`config.mk`:
```
export PLATFORM = ihp-sg13g2
export DESIGN_NAME = regfile_write_ctrl_flat
export DESIGN_NICKNAME = d
export VERILOG_FILES = /design/src/rtl/regfile_write_ctrl_if.sv /design/src/rtl/regfile_write_ctrl.sv /design/src/flat_wrapper.sv
export SDC_FILE = /design/constraint.sdc
export NUM_CORES = 1
export LEC_CHECK = 0
export ABC_AREA = 1
export CAP_MARGIN = 15
export CORE_ASPECT_RATIO = 0.6
export CORE_MARGIN = 20
export CORE_UTILIZATION = 25
export DETAILED_ROUTE_END_ITERATION = 10
export DONT_BUFFER_PORTS = 1
export SLEW_MARGIN = 15
export SYNTH_ARGS = -nofsm -noshare
export SYNTH_HDL_FRONTEND = slang
export SYNTH_SLANG_ARGS = --single-unit
```
`constraint.sdc`:
```
create_clock -name clk -period 2.1 [get_ports clk]
set_input_delay 0.315 -clock clk [delete_from_list [all_inputs] [get_ports clk]]
set_output_delay 0.315 -clock clk [all_outputs]
set_load 0.05 [all_outputs]
```
`src/rtl/regfile_write_ctrl_if.sv`:
```
// Write-port bundle for the register file controller: pipeline writeback, debug requester,
// and the register-file write port with status flags.
interface regfile_write_ctrl_if #(
   parameter int unsigned ADDR_W = 3,
   parameter int unsigned DATA_W = 8
);
   logic              init_req;
   logic              wb_we;
   logic [ADDR_W-1:0] wb_addr;
   logic [DATA_W-1:0] wb_data;
   logic              dbg_req;
   logic [ADDR_W-1:0] dbg_addr;
   logic [DATA_W-1:0] dbg_data;
   logic              dbg_gnt;
   logic              rf_we;
   logic [ADDR_W-1:0] rf_addr;
   logic [DATA_W-1:0] rf_data;
   logic              init_busy;
   logic              pipe_stall;

   // Requesters (pipeline + debug) drive the request side.
   modport master (
      output init_req, wb_we, wb_addr, wb_data, dbg_req, dbg_addr, dbg_data,
      input  dbg_gnt, rf_we, rf_addr, rf_data, init_busy, pipe_stall
   );

   // The controller serves requests and owns the register-file write port.
   modport slave (
      input  init_req, wb_we, wb_addr, wb_data, dbg_req, dbg_addr, dbg_data,
      output dbg_gnt, rf_we, rf_addr, rf_data, init_busy, pipe_stall
   );
endinterface

```
`src/rtl/regfile_write_ctrl.sv`:
```
// Single write-port owner for the register file: default-load sequencer after reset/init_req,
// WB-priority arbitration against a debug requester, and a starvation stall for debug.
module regfile_write_ctrl #(
   parameter int unsigned NUM_REGS = 8,
   parameter int unsigned ADDR_W   = 3,
   parameter int unsigned DATA_W   = 8,
   parameter int unsigned MAX_WAIT = 4
) (
   input logic                 clk,
   input logic                 reset,
   regfile_write_ctrl_if.slave bus
);

   localparam int unsigned WaitW = $clog2(MAX_WAIT + 1);

   typedef enum logic [1:0] {
      StInit,
      StRun,
      StStarve
   } state_e;

   state_e            state_q, state_d;
   logic [ADDR_W-1:0] init_cnt_q, init_cnt_d;
   logic [WaitW-1:0]  wait_cnt_q, wait_cnt_d;
   logic              rf_we_q, rf_we_d;
   logic [ADDR_W-1:0] rf_addr_q, rf_addr_d;
   logic [DATA_W-1:0] rf_data_q, rf_data_d;
   logic              dbg_gnt_q, dbg_gnt_d;
   logic              init_busy_q, init_busy_d;
   logic              pipe_stall_q, pipe_stall_d;

   logic              dbg_pending;
   logic              init_last;
   logic [WaitW-1:0]  wait_inc;

   // A request seen during the grant cycle is the requester's turnaround, not a new request.
   assign dbg_pending = bus.dbg_req & ~dbg_gnt_q;
   assign init_last   = (init_cnt_q == ADDR_W'(NUM_REGS - 1));
   assign wait_inc    = (wait_cnt_q == WaitW'(MAX_WAIT)) ? wait_cnt_q
                                                         : wait_cnt_q + WaitW'(1);

   always_comb begin
      state_d      = state_q;
      init_cnt_d   = init_cnt_q;
      wait_cnt_d   = wait_cnt_q;
      rf_we_d      = 1'b0;
      rf_addr_d    = rf_addr_q;
      rf_data_d    = rf_data_q;
      dbg_gnt_d    = 1'b0;
      init_busy_d  = 1'b0;
      pipe_stall_d = 1'b0;

      if ((state_q != StInit) && bus.init_req) begin
         // Restart the default load; a same-cycle WB write still lands, debug waits.
         state_d      = StInit;
         init_cnt_d   = '0;
         wait_cnt_d   = '0;
         init_busy_d  = 1'b1;
         pipe_stall_d = 1'b1;
         if (bus.wb_we) begin
            rf_we_d   = 1'b1;
            rf_addr_d = bus.wb_addr;
            rf_data_d = bus.wb_data;
         end
      end else begin
         unique case (state_q)
            StInit: begin
               rf_we_d      = 1'b1;
               rf_addr_d    = init_cnt_q;
               rf_data_d    = DATA_W'(init_cnt_q);
               init_cnt_d   = init_cnt_q + ADDR_W'(1);
               // Busy/stall stay up until the edge after the last init write.
               init_busy_d  = 1'b1;
               pipe_stall_d = 1'b1;
               if (init_last) begin
                  state_d = StRun;
               end
            end

            StRun: begin
               if (bus.wb_we) begin
                  rf_we_d   = 1'b1;
                  rf_addr_d = bus.wb_addr;
                  rf_data_d = bus.wb_data;
                  if (dbg_pending) begin
                     wait_cnt_d = wait_inc;
                     if (wait_inc == WaitW'(MAX_WAIT)) begin
                        state_d      = StStarve;
                        pipe_stall_d = 1'b1;
                     end
                  end else if (!bus.dbg_req) begin
                     wait_cnt_d = '0;
                  end
               end else if (dbg_pending) begin
                  rf_we_d    = 1'b1;
                  rf_addr_d  = bus.dbg_addr;
                  rf_data_d  = bus.dbg_data;
                  dbg_gnt_d  = 1'b1;
                  wait_cnt_d = '0;
               end else if (!bus.dbg_req) begin
                  wait_cnt_d = '0;
               end
            end

            StStarve: begin
               if (bus.wb_we) begin
                  // WB during stall is a requester bug; honour it and keep stalling.
                  rf_we_d      = 1'b1;
                  rf_addr_d    = bus.wb_addr;
                  rf_data_d    = bus.wb_data;
                  pipe_stall_d = 1'b1;
               end else if (dbg_pending) begin
                  rf_we_d    = 1'b1;
                  rf_addr_d  = bus.dbg_addr;
                  rf_data_d  = bus.dbg_data;
                  dbg_gnt_d  = 1'b1;
                  wait_cnt_d = '0;
                  state_d    = StRun;
               end else begin
                  wait_cnt_d = '0;
                  state_d    = StRun;
               end
            end

            default: begin
               state_d      = StInit;
               init_cnt_d   = '0;
               wait_cnt_d   = '0;
               init_busy_d  = 1'b1;
               pipe_stall_d = 1'b1;
            end
         endcase
      end
   end

   always_ff @(posedge clk or negedge reset) begin
      if (!reset) begin
         state_q      <= StInit;
         init_cnt_q   <= '0;
         wait_cnt_q   <= '0;
         rf_we_q      <= 1'b0;
         rf_addr_q    <= '0;
         rf_data_q    <= '0;
         dbg_gnt_q    <= 1'b0;
         init_busy_q  <= 1'b1;
         pipe_stall_q <= 1'b1;
      end else begin
         state_q      <= state_d;
         init_cnt_q   <= init_cnt_d;
         wait_cnt_q   <= wait_cnt_d;
         rf_we_q      <= rf_we_d;
         rf_addr_q    <= rf_addr_d;
         rf_data_q    <= rf_data_d;
         dbg_gnt_q    <= dbg_gnt_d;
         init_busy_q  <= init_busy_d;
         pipe_stall_q <= pipe_stall_d;
      end
   end

   assign bus.rf_we      = rf_we_q;
   assign bus.rf_addr    = rf_addr_q;
   assign bus.rf_data    = rf_data_q;
   assign bus.dbg_gnt    = dbg_gnt_q;
   assign bus.init_busy  = init_busy_q;
   assign bus.pipe_stall = pipe_stall_q;

`ifndef SYNTHESIS
   a_gnt_writes : assert property (@(posedge clk) disable iff (!reset) dbg_gnt_q |-> rf_we_q);
   a_busy_stall : assert property (@(posedge clk) disable iff (!reset) init_busy_q |-> pipe_stall_q);
`endif

endmodule
```
`src/flat_wrapper.sv`:
```
// flat-port wrapper written by rule: the top's interface ports become plain ports
module regfile_write_ctrl_flat 
#(
   parameter int unsigned NUM_REGS = 8,
   parameter int unsigned ADDR_W   = 3,
   parameter int unsigned DATA_W   = 8,
   parameter int unsigned MAX_WAIT = 4
)
  (clk, reset, bus_init_req, bus_wb_we, bus_wb_addr, bus_wb_data, bus_dbg_req, bus_dbg_addr, bus_dbg_data, bus_dbg_gnt, bus_rf_we, bus_rf_addr, bus_rf_data, bus_init_busy, bus_pipe_stall);
  regfile_write_ctrl_if #(.ADDR_W(ADDR_W), .DATA_W(DATA_W)) bus_i ();
  input logic clk;
  input logic reset;
  input wire logic [$bits(bus_i.init_req)-1:0] bus_init_req;
  input wire logic [$bits(bus_i.wb_we)-1:0] bus_wb_we;
  input wire logic [$bits(bus_i.wb_addr)-1:0] bus_wb_addr;
  input wire logic [$bits(bus_i.wb_data)-1:0] bus_wb_data;
  input wire logic [$bits(bus_i.dbg_req)-1:0] bus_dbg_req;
  input wire logic [$bits(bus_i.dbg_addr)-1:0] bus_dbg_addr;
  input wire logic [$bits(bus_i.dbg_data)-1:0] bus_dbg_data;
  output wire logic [$bits(bus_i.dbg_gnt)-1:0] bus_dbg_gnt;
  output wire logic [$bits(bus_i.rf_we)-1:0] bus_rf_we;
  output wire logic [$bits(bus_i.rf_addr)-1:0] bus_rf_addr;
  output wire logic [$bits(bus_i.rf_data)-1:0] bus_rf_data;
  output wire logic [$bits(bus_i.init_busy)-1:0] bus_init_busy;
  output wire logic [$bits(bus_i.pipe_stall)-1:0] bus_pipe_stall;
  assign bus_i.init_req = bus_init_req;
  assign bus_i.wb_we = bus_wb_we;
  assign bus_i.wb_addr = bus_wb_addr;
  assign bus_i.wb_data = bus_wb_data;
  assign bus_i.dbg_req = bus_dbg_req;
  assign bus_i.dbg_addr = bus_dbg_addr;
  assign bus_i.dbg_data = bus_dbg_data;
  assign bus_dbg_gnt = bus_i.dbg_gnt;
  assign bus_rf_we = bus_i.rf_we;
  assign bus_rf_addr = bus_i.rf_addr;
  assign bus_rf_data = bus_i.rf_data;
  assign bus_init_busy = bus_i.init_busy;
  assign bus_pipe_stall = bus_i.pipe_stall;
  regfile_write_ctrl #(.NUM_REGS(NUM_REGS), .ADDR_W(ADDR_W), .DATA_W(DATA_W), .MAX_WAIT(MAX_WAIT)) u_core (.clk(clk), .reset(reset), .bus(bus_i));
endmodule
```
==> results of run 1 <==
[registers in the layout, indices dropped and copies added, names as in the netlist]
signal	cells
u_core.bus.dbg_gnt	1
u_core.bus.init_busy	1
u_core.bus.pipe_stall	1
u_core.bus.rf_addr	3
u_core.bus.rf_data	8
u_core.bus.rf_we	1
u_core.init_cnt_q	3
u_core.state_q	2
u_core.wait_cnt_q	3
[critical path, stage by stage (launching register included)]
cell	delay, ns
dfrbpq_1	0.31
inv_1	0.09
nand3_1	0.09
a22oi_1	0.28
buf_1	0.24
nand2_1	0.09
o21ai_1	0.04
[cell type report]
cell class                 instances  area (um^2)  area share, %
inverter                          24          132           5.54
clock buffer                       5         72.6           3.04
multi-input combinational        122         1020           42.8
clock inverter                     1         5.44          0.228
timing repair buffer               4         29.0           1.21
sequential                        23         1130           47.2
[layout by cell type (no fill, tap or decap)]
master,n
a21o_1,5
a21oi_1,4
a22oi_1,4
buf_1,4
buf_4,5
dfrbpq_1,23
inv_1,24
inv_2,1
nand2_1,56
nand2b_1,8
nand3_1,18
nor2_1,10
nor2_2,3
nor2b_1,2
nor3_1,2
o21ai_1,9
xor2_1,1
[metrics by stage]
stage / total power, mW / utilization (%) / instances / hold WS [ns] / instance area [um^2]
floorplan: 1.26 / - / 173 / 0.284 / 2400
finish: 1.50 / 26.4 / 179 / 0.188 / 2390
detailed placement: 1.32 / 25.5 / 173 / 0.313 / 2310
global route: 1.58 / 26.4 / 179 / 0.178 / 2390
CTS: 1.51 / 26.4 / 179 / 0.186 / 2390
global placement: 1.32 / 25.5 / 173 / 0.304 / 2310
[layer usage]
layer | wire length (um) | up-vias | GRT usage (%) | part of all wire, %
Metal1 | - | 580 | - | -
Metal2 | 2240 | 477 | 7.30 | 45
Metal3 | 2710 | 9 | 7.21 | 55
Metal4 | 11 | 0 | 0 | 0.22
Metal5 | 0 | - | 0 | 0
[worst min path at each step]
stage,start,end
floorplan,u_core.init_cnt_q[2]$_DFFE_PN0P_,u_core.init_cnt_q[2]$_DFFE_PN0P_
finish,bus_wb_we,u_core.bus.dbg_gnt$_DFF_PN0_
global placement,u_core.init_cnt_q[2]$_DFFE_PN0P_,u_core.init_cnt_q[2]$_DFFE_PN0P_
CTS,bus_wb_we,u_core.bus.dbg_gnt$_DFF_PN0_
global route,bus_wb_we,u_core.bus.dbg_gnt$_DFF_PN0_
detailed placement,u_core.init_cnt_q[2]$_DFFE_PN0P_,u_core.init_cnt_q[2]$_DFFE_PN0P_
[where the power goes]
group          internal [mW]  switching (mW)
combinational          0.113           0.183
sequential             0.792           0.221
clock                 0.0894          0.0985
total                  0.995           0.502
[logic make-up after synthesis]
kind of cell | synth area share, %
flops | 47.0
compound gates | 9.37
xor+xnor | 0.605
buf+inv | 10.4
simple gates | 32.7
==> metrics.md, run 1 <==
| Metric | Value |
|---|---|
| CP endpoint kind | `flop` |
| Setup slack, reg-to-reg | `0.83 ns` |
| Worst path arrival time | `1.32 ns` |
| CTS H-tree lvls | `2` |
| Synth top cells by count | `56 x nand2_1, 23 x dfrbpq_1, 23 x inv_1, 18 x nand3_1, 10 x nor2_1` |
| Routed wire length | `4960 um` |
| Synth Net Count | `200` |
| Top FF cell, synth | `dfrbpq_1` |
| DRT antenna net count | `0` |
| FF+latch count, synth | `23` |
| Clk sink count | `23` |
| Layout Skew | `0.00601 ns` |
| Share of cells above drive strength 1 | `5.03%` |
| Pins Over Slew Limit | `0` |
| Number of distinct library cells after synthesis | `17` |
| Crit path to | `u_core.bus.rf_data[1]$_DFFE_PN0P_` |
| Yosys warns | `1` |
| Final setup TNS | `0 ns` |
| Worst vdd ir | `6.90 mV` |
| Worst hold path class | `in2reg` |
| Hold-fix buffers, CTS | `0` |
| Resize count post-CTS | `0` |
| Top cells by area, synth | `dfrbpq_1 47%, nand2_1 17%, nand3_1 6.8%, inv_1 5.2%, o21ai_1 3.4%` |
| DP HPWL | `4130 um` |
| Final GP Congestion | `0.534` |
| Initial DRC Count | `31` |
| Largest net degree at the start of global routing | `24` |
| FF-to-FF path depth | `6` |
| Fill cells | `647` |
| Final Hold Viols | `0` |
| Worst Setup Start Kind | `flop` |
| Max_cap viols | `0` |
| Max-fanout violation count | `0` |
| Worst EP required | `2.16 ns` |
| CP Class | `reg2reg` |
| Core Region | `0.00907 mm^2` |
| Worst hold path depth | `1` |
| Syn Area/Cell | `13.9 um^2` |
| CTS max path bufs | `2` |
| Largest area contributor in the synthesized netlist | `dfrbpq_1` |
| Final worst path period share | `60.3%` |
| Initial core utilization | `26.5%` |
| Clk Latency, worst-skew pair | `0.19 ns` |
| DRC Markers | `0` |
| Mapped Area | `0.00240 mm^2` |
| Post-CTS setup buffers | `0` |
| Synth top area share | `47.0%` |
| PwrDens | `627 mW/mm^2` |
| Leakage | `420 nW` |
| R2R Path Start | `u_core.bus.dbg_gnt$_DFF_PN0_` |
| Total inserted antenna cells | `0` |
| Unrepaired setup endpoints after global routing | `false` |
| Num ports | `42` |
| Cells after Synth | `173` |
| Die Wd | `166 um` |
| Routed vias | `1,066` |
| WL/cell | `27.7 um` |
| Final #Nets | `207` |
| Status | `complete, no violations` |
| Final setup vio count | `0` |
| Fmax | `0.790 GHz` |
| Number of global-route vias before repair | `1,190` |
| PnR worst setup slack | `0.834 ns` |
| Number of buffers added on ports | `0` |
| Cts bufs inserted | `5` |
| Least-Margin Pin Slew | `0.340 ns` |
| Min Tclk post-route | `1.27 ns` |
| Die Y | `116 um` |
| N_taps | `0` |
| Root Driver | `buf_4` |
| CTS tree | `built` |
| Worst Setup SP | `u_core.bus.dbg_gnt$_DFF_PN0_` |
| Grt ovf | `0` |
| Router iterations before antenna repair | `4` |
| Area grow syn2layout | `-0.378%` |
| Area of the die | `0.0193 mm^2` |
| GRT Overall Usage | `3.64%` |
| CP Max Fanout | `8` |
| Post-synthesis sequential area ratio | `47.0%` |
| First-pass GRT wire length | `7720 um` |
| Slew Limit Headroom | `86.5%` |
| Cell Rows | `19` |
| Crit Reg-Reg Endpoint | `u_core.bus.rf_data[1]$_DFFE_PN0P_` |
| Initial antenna violation count | `0` |
| Clock Pin Slew Worst Setup and Hold Paths | `0.04 ns` |
| Via density | `5.96` |
| Place WS | `0.796 ns` |
| Cell with the most instances after synthesis | `nand2_1` |
Note: power is estimated with default switching activity, not from simulation.
==> inputs of run 2 (changes only) <==
Clock period 2.1 ns to 1.2 ns, I/O delays scaled along.
==> run 2 against run 1 <==
Effect of this change: die area is the same; clock-buffer cell count is the same; non-clock buffer count up 4; via count grew 0.66%; setup slack worse by 0.70 ns; cell area grew 2.7%; critical endpoint is now u_core.bus.rf_addr[2]$_DFFE_PN0P_; largest power group unchanged; highest routed layer unchanged.
==> metrics.md, run 2 (synthesis results as in run 1) <==
| Metric | Value |
|---|---|
| CP Max Fanout | `6 (-2)` |
| Number of buffers added on ports | `0 (unchanged)` |
| Cell Rows | `19 (unchanged)` |
| GRT Overall Usage | `3.51% (-0.13 points)` |
| Cts bufs inserted | `5 (unchanged)` |
| Global route hottest layer | `Metal3` |
| Worst vdd ir | `11.4 mV (+65%)` |
| Final GP Congestion | `0.532 (-0.39%)` |
| Power, Total | `2.64 mW (+76%)` |
| Placed insts | `177 (+2.3%)` |
| CTS tree | `built` |
| Place WS | `0.119 ns (-0.677 ns)` |
| First-pass GRT wire length | `7530 um (-2.4%)` |
| Final instance area | `0.00245 mm^2 (+2.7%)` |
| Leakage | `420 nW (about the same)` |
| Core Region | `0.00907 mm^2 (unchanged)` |
| Share of cells above drive strength 1 | `6.56% (+1.5 points)` |
| Unrepaired setup endpoints after global routing | `false` |
| Initial core utilization | `26.5% (unchanged)` |
| Area of the die | `0.0193 mm^2 (unchanged)` |
| Largest register FFs | `8 (unchanged)` |
| Area grow syn2layout | `2.27%` |
| Final worst path period share | `88.9% (+29 points)` |
| Grt ovf | `0 (unchanged)` |
| Metal4 usage | `0% (unchanged)` |
| PnR worst setup slack | `0.133 ns (-0.700 ns)` |
| Final Hold Viols | `0 (unchanged)` |
| Clk sink count | `23 (unchanged)` |
| Initial antenna violation count | `0 (unchanged)` |
| Routed vias | `1,073 (+0.66%)` |
| Worst path arrival time | `1.14 ns (-0.18 ns)` |
| Root Driver | `buf_4` |
| Global Route Metal2 Usage | `6.79% (-0.51 points)` |
| Worst EP required | `1.27 ns (-0.89 ns)` |
| Placed Area | `0.00237 mm^2 (+2.7%)` |
| Number of global-route vias before repair | `1,196 (+0.50%)` |
| Layout Skew | `0.00361 ns (-0.00240 ns)` |
| CTS max path bufs | `2 (unchanged)` |
| Fmax | `0.937 GHz (+19%)` |
| Slew Limit Headroom | `85.7% (-0.76 points)` |
| Largest net degree at the start of global routing | `24 (unchanged)` |
| Final std cells w/o fill | `183 (+2.2%)` |
| CTS H-tree lvls | `2 (unchanged)` |
| Clock Pin Slew Worst Setup and Hold Paths | `0.04 ns (about the same)` |
| DP HPWL | `4090 um (-0.82%)` |
| Hold-fix buffers, CTS | `0 (unchanged)` |
| Worst hold path class | `in2reg` |
| Min Tclk post-route | `1.07 ns (-0.200 ns)` |
| Initial DRC Count | `21 (-32%)` |
| Pins Over Slew Limit | `0 (unchanged)` |
| Final setup vio count | `0 (unchanged)` |
| Num ports | `42 (unchanged)` |
| Worst Setup Start Kind | `flop` |
| N_taps | `0 (unchanged)` |
| PwrDens | `1070 mW/mm^2 (+72%)` |
| DRC Markers | `0 (unchanged)` |
| Most frequent cells in the layout | `56 x nand2_1, 24 x inv_1, 23 x dfrbpq_1` |
| Commonest non-fill, non-tap cell in the layout | `nand2_1` |
| Routed wire length | `4850 um (-2.1%)` |
| Fill cells | `630 (-2.6%)` |
| Final setup TNS | `0 ns (unchanged)` |
| Total inserted antenna cells | `0 (unchanged)` |
| Via density | `5.86 (-1.5%)` |
| Die Wd | `166 um (unchanged)` |
| Max_cap viols | `0 (unchanged)` |
| Grt Metal3 use | `7.14% (-0.071 points)` |
| Clk Latency, worst-skew pair | `0.19 ns (about the same)` |
| CP Class | `reg2reg` |
| Final #Nets | `211 (+1.9%)` |
| Max-fanout violation count | `0 (unchanged)` |
| Least-Margin Pin Slew | `0.359 ns (+0.0190 ns)` |
| WL/cell | `26.5 um (-4.3%)` |
| DRT antenna net count | `0 (unchanged)` |
| Router iterations before antenna repair | `4 (unchanged)` |
| Status | `complete, no violations` |
| Die Y | `116 um (unchanged)` |
| CP endpoint kind | `flop` |
[run 2: path summary, 6_finish.rpt]
path | to | slack (ns) | cells after the start | from
min | u_core.bus.dbg_gnt$_DFF_PN0_ | 0.05 | 1 | bus_wb_we
max | u_core.bus.rf_addr[2]$_DFFE_PN0P_ | 0.13 | 7 | u_core.state_q[0]$_DFFE_PN0P_
min in group asynchronous | u_core.bus.rf_data[7]$_DFFE_PN0P_ | 0.09 | 0 | reset
min reg2reg | u_core.init_cnt_q[1]$_DFFE_PN0P_ | 0.32 | 2 | u_core.init_cnt_q[1]$_DFFE_PN0P_
max reg2reg | u_core.bus.rf_addr[2]$_DFFE_PN0P_ | 0.13 | 7 | u_core.state_q[0]$_DFFE_PN0P_
max in group asynchronous | u_core.bus.rf_data[2]$_DFFE_PN0P_ | 1.08 | 0 | reset
[run 2: stage by stage]
| step | utilization, % | hold slack [ns] |
|---|---|---|
| floorplan | - | 0.277 |
| global placement | 26.2 | 0.250 |
| detailed placement | 26.2 | 0.252 |
| CTS | 27.0 | 0.0484 |
| global route | 27.1 | 0.0490 |
| finish | 27.1 | 0.0504 |
[run 2: what timing repair did]
item / 4_1_cts / 5_1_grt
setup buffers: 0 / 0
resized for setup: 0 / 1
endpoints found under the setup margin: 0 / 1
hold endpoints to repair: 0 / 0
[run 2: metal layers]
metal   share of wire [%]  routed length, um
Metal3                 55               2650
Metal4               0.33                 16
Metal2                 45               2190
Metal5                  0                  0
[run 2: worst max-delay path, cell delays in order (launching register included)]
cell and delay, ns:
dfrbpq_1 0.23, nor2_2 0.09, buf_1 0.09, nor3_1 0.29
nand2_1 0.11, nand3_1 0.05, nand2_1 0.05, nand2_1 0.03
[run 2: final cells by class]
class | count | area, um^2 | share of cell area (%)
sequential | 23 | 1130 | 45.9
multi-input combinational | 122 | 1020 | 41.7
inverter | 24 | 132 | 5.40
timing repair buffer | 8 | 92.5 | 3.77
clock buffer | 5 | 72.6 | 2.96
clock inverter | 1 | 5.44 | 0.222
[run 2: power by group]
part	switching [mW]	total (mW)	internal, mW
Sequential	0.380	1.77	1.39
Combinational	0.329	0.551	0.222
Clock	0.161	0.318	0.156
==> inputs of run 3 (changes only) <==
==> constraint.sdc (replaced) <==
create_clock -name clk -period 1.2 [get_ports clk]
set_input_delay 0.06 -clock clk [delete_from_list [all_inputs] [get_ports clk]]
set_output_delay 0.06 -clock clk [all_outputs]
set_load 0.05 [all_outputs]
==> run 3 against run 2 <==
Effect of this change: critical path depth did not move; first-iteration DRC count grew 95%; power up 0.84%; die area unchanged; largest power group unchanged; non-clock buffer count rose by 7; largest cell class unchanged; clock-buffer cell count is the same; register-to-register slack about the same; core utilization grew 0.86 points; hold slack worse by 0.024 ns; cell area grew 3.2%.
==> metrics.md, run 3 (synthesis results as in run 1) <==
| Metric | Value |
|---|---|
| R2R Path Start | `u_core.state_q[0]$_DFFE_PN0P_` |
| Internal | `1.77 mW (+0.36%)` |
| Max-fanout violation count | `0 (unchanged)` |
| Hold path endpoint | `u_core.state_q[1]$_DFFE_PN0P_` |
| Max_cap viols | `0 (unchanged)` |
| CTS tree | `built` |
| CTS max path bufs | `2 (unchanged)` |
| Layout Skew | `0.00491 ns (+0.00130 ns)` |
| Clk pwr share | `12.0% (about the same)` |
| Critical Path Max Stage Delay | `0.28 ns (about the same)` |
| Number of global-route vias before repair | `1,214 (+1.5%)` |
| DRT antenna net count | `0 (unchanged)` |
| Final instance area | `0.00253 mm^2 (+3.2%)` |
| Largest register FFs | `8 (unchanged)` |
| Clk sink count | `23 (unchanged)` |
| CP dominant cell by count | `nand2_1` |
| Final setup TNS | `0 ns (unchanged)` |
| Grt ovf | `0 (unchanged)` |
| Fmax | `0.946 GHz (+0.93%)` |
| Final setup vio count | `0 (unchanged)` |
| DP HPWL | `4090 um (unchanged)` |
| Die Y | `116 um (unchanged)` |
| Switch share | `33.3% (+0.32 points)` |
| Placed Area | `0.00237 mm^2 (unchanged)` |
| Cts bufs inserted | `5 (unchanged)` |
| Most frequent cells in the layout | `56 x nand2_1, 24 x inv_1, 23 x dfrbpq_1` |
| Worst hold path class | `in2reg` |
| Slew Limit Headroom | `86.2% (+0.54 points)` |
| Clk Latency, worst-skew pair | `0.19 ns (about the same)` |
| Min Tclk post-route | `1.06 ns (-0.00987 ns)` |
| Final GP Congestion | `0.532 (unchanged)` |
| Largest net degree at the start of global routing | `24 (unchanged)` |
| Least-Margin Pin Slew | `0.345 ns (-0.0136 ns)` |
| Routed vias | `1,117 (+4.1%)` |
| Combinational share of power | `21.4% (+0.5 points)` |
| Leakage | `416 nW (-0.93%)` |
| Worst vdd ir | `11.3 mV (-0.26%)` |
| Cell Rows | `19 (unchanged)` |
| Worst EP required | `1.27 ns (about the same)` |
| Crit Reg-Reg Endpoint | `u_core.bus.rf_addr[2]$_DFFE_PN0P_` |
| Num ports | `42 (unchanged)` |
| PwrDens | `1050 mW/mm^2 (-2.3%)` |
| Share of cells above drive strength 1 | `6.32% (-0.24 points)` |
| Pins Over Slew Limit | `0 (unchanged)` |
| Final Hold Viols | `0 (unchanged)` |
| CTS H-tree lvls | `2 (unchanged)` |
| Core Region | `0.00907 mm^2 (unchanged)` |
| CP Class | `reg2reg` |
| Routed wire length | `5050 um (+4.0%)` |
| Area of the die | `0.0193 mm^2 (unchanged)` |
| Critical Path Slowest Stage Cell | `nor3_1` |
| Status | `complete, no violations` |
| Unrepaired setup endpoints after global routing | `false` |
| Final #Nets | `218 (+3.3%)` |
| Die Wd | `166 um (unchanged)` |
| Area grow syn2layout | `5.52%` |
| GRT Overall Usage | `3.56% (+0.051 points)` |
| Crit-path cells | `nor2_2, buf_1, nor3_1, nand2_1, nand3_1, nand2_1, nand2_1` |
| PnR worst setup slack | `0.143 ns (+0.00987 ns)` |
| Post-CTS setup buffers | `0 (unchanged)` |
| Place WS | `0.119 ns (unchanged)` |
| DRC Markers | `0 (unchanged)` |
| FF-to-FF path depth | `7 (unchanged)` |
| Initial core utilization | `26.5% (unchanged)` |
| Worst path arrival time | `1.13 ns (about the same)` |
| CP Max Fanout | `6 (unchanged)` |
| Commonest non-fill, non-tap cell in the layout | `nand2_1` |
| N_taps | `0 (unchanged)` |
| Net Switching | `886 uW (+1.8%)` |
| Clock Pin Slew Worst Setup and Hold Paths | `0.04 ns (about the same)` |
| Router iterations before antenna repair | `4 (unchanged)` |
| Reg power frac | `66.5% (-0.6 points)` |
| Worst hold path depth | `3 (+2)` |
| Worst Setup Start Kind | `flop` |
| Final worst path period share | `88.1% (-0.82 points)` |
| CP endpoint kind | `flop` |
| Via density | `5.88 (+0.27%)` |
| Initial DRC Count | `41 (+95%)` |
| Initial antenna violation count | `0 (unchanged)` |
| Setup slack, reg-to-reg | `0.14 ns (about the same)` |
| First-pass GRT wire length | `7660 um (+1.7%)` |
| Root Driver | `buf_4` |
| Total inserted antenna cells | `0 (unchanged)` |
| WL/cell | `26.6 um (+0.19%)` |
| Number of buffers added on ports | `0 (unchanged)` |
| Hold_ws | `0.0264 ns (-0.0240 ns)` |
| Min-delay src | `bus_init_req` |
| Final core occ | `27.9% (+0.86 points)` |
-- run 3: cell types whose count changed in the layout (fill, tap and decap cells not counted) --
cell	change
buf_1	+4
dlygate4sd3_1	+3
-- run 3: per-layer routing --
metal | vias to the layer above | routed length [um] | track usage, %
Metal5 | - | 0 | 0
Metal3 | 4 | 2730 | 7.16
Metal1 | 599 | - | -
Metal4 | 0 | 6 | 0
Metal2 | 514 | 2310 | 7.00
-- run 3: metrics by stage --
step | power (mW) | instances
after floorplan | 2.21 | 173
after global placement | 2.33 | 177
after detailed placement | 2.33 | 177
after CTS | 2.67 | 186
after global routing | 2.80 | 190
final | 2.66 | 190
-- run 3: how the worst max path moves through the flow --
| stage | from | endpoint | slack, ns |
|---|---|---|---|
| 5_1_grt | u_core.state_q[0]$_DFFE_PN0P_ | u_core.bus.rf_addr[1]$_DFFE_PN0P_ | 0.04 |
| 3_3_place_gp | u_core.state_q[0]$_DFFE_PN0P_ | u_core.bus.rf_addr[2]$_DFFE_PN0P_ | 0.15 |
| 3_5_place_dp | u_core.state_q[0]$_DFFE_PN0P_ | u_core.bus.rf_addr[2]$_DFFE_PN0P_ | 0.12 |
| 2_1_floorplan | u_core.bus.dbg_gnt$_DFF_PN0_ | u_core.state_q[0]$_DFFE_PN0P_ | 0.28 |
| 6_report | u_core.state_q[0]$_DFFE_PN0P_ | u_core.bus.rf_addr[2]$_DFFE_PN0P_ | 0.14 |
| 4_1_cts | u_core.state_q[0]$_DFFE_PN0P_ | u_core.bus.rf_addr[2]$_DFFE_PN0P_ | 0.11 |
-- run 3: power groups by stage --
stage / registers, mW / clock network, mW / logic (mW)
after floorplan: 1.74 / 0 / 0.467
after global placement: 1.79 / 0 / 0.542
after detailed placement: 1.79 / 0 / 0.544
after CTS: 1.78 / 0.331 / 0.565
after global routing: 1.79 / 0.357 / 0.650
final: 1.77 / 0.320 / 0.569
-- run 3: layout make-up --
class	instances	area, um^2
flip-flops and latches	23	1130
repair buffers	15	171
clock inverters	1	5.44
inverters	24	132
multi-input cells	122	1020
fillers	626	6540
clock buffers	5	72.6
-- run 3: worst max-delay path: cells and delay by family, from the launching register on --
family	cells	cell delay (ns)
and+or+nand+nor	6	0.61
DFF	1	0.23
buffers and inverters	1	0.09
-- run 3: timing repair --
action | in CTS | in global routing
gates resized for setup | 0 | 1
hold buffers | 3 | 0
endpoints found under the hold margin | 24 | 0
endpoints found under the setup margin | 0 | 1
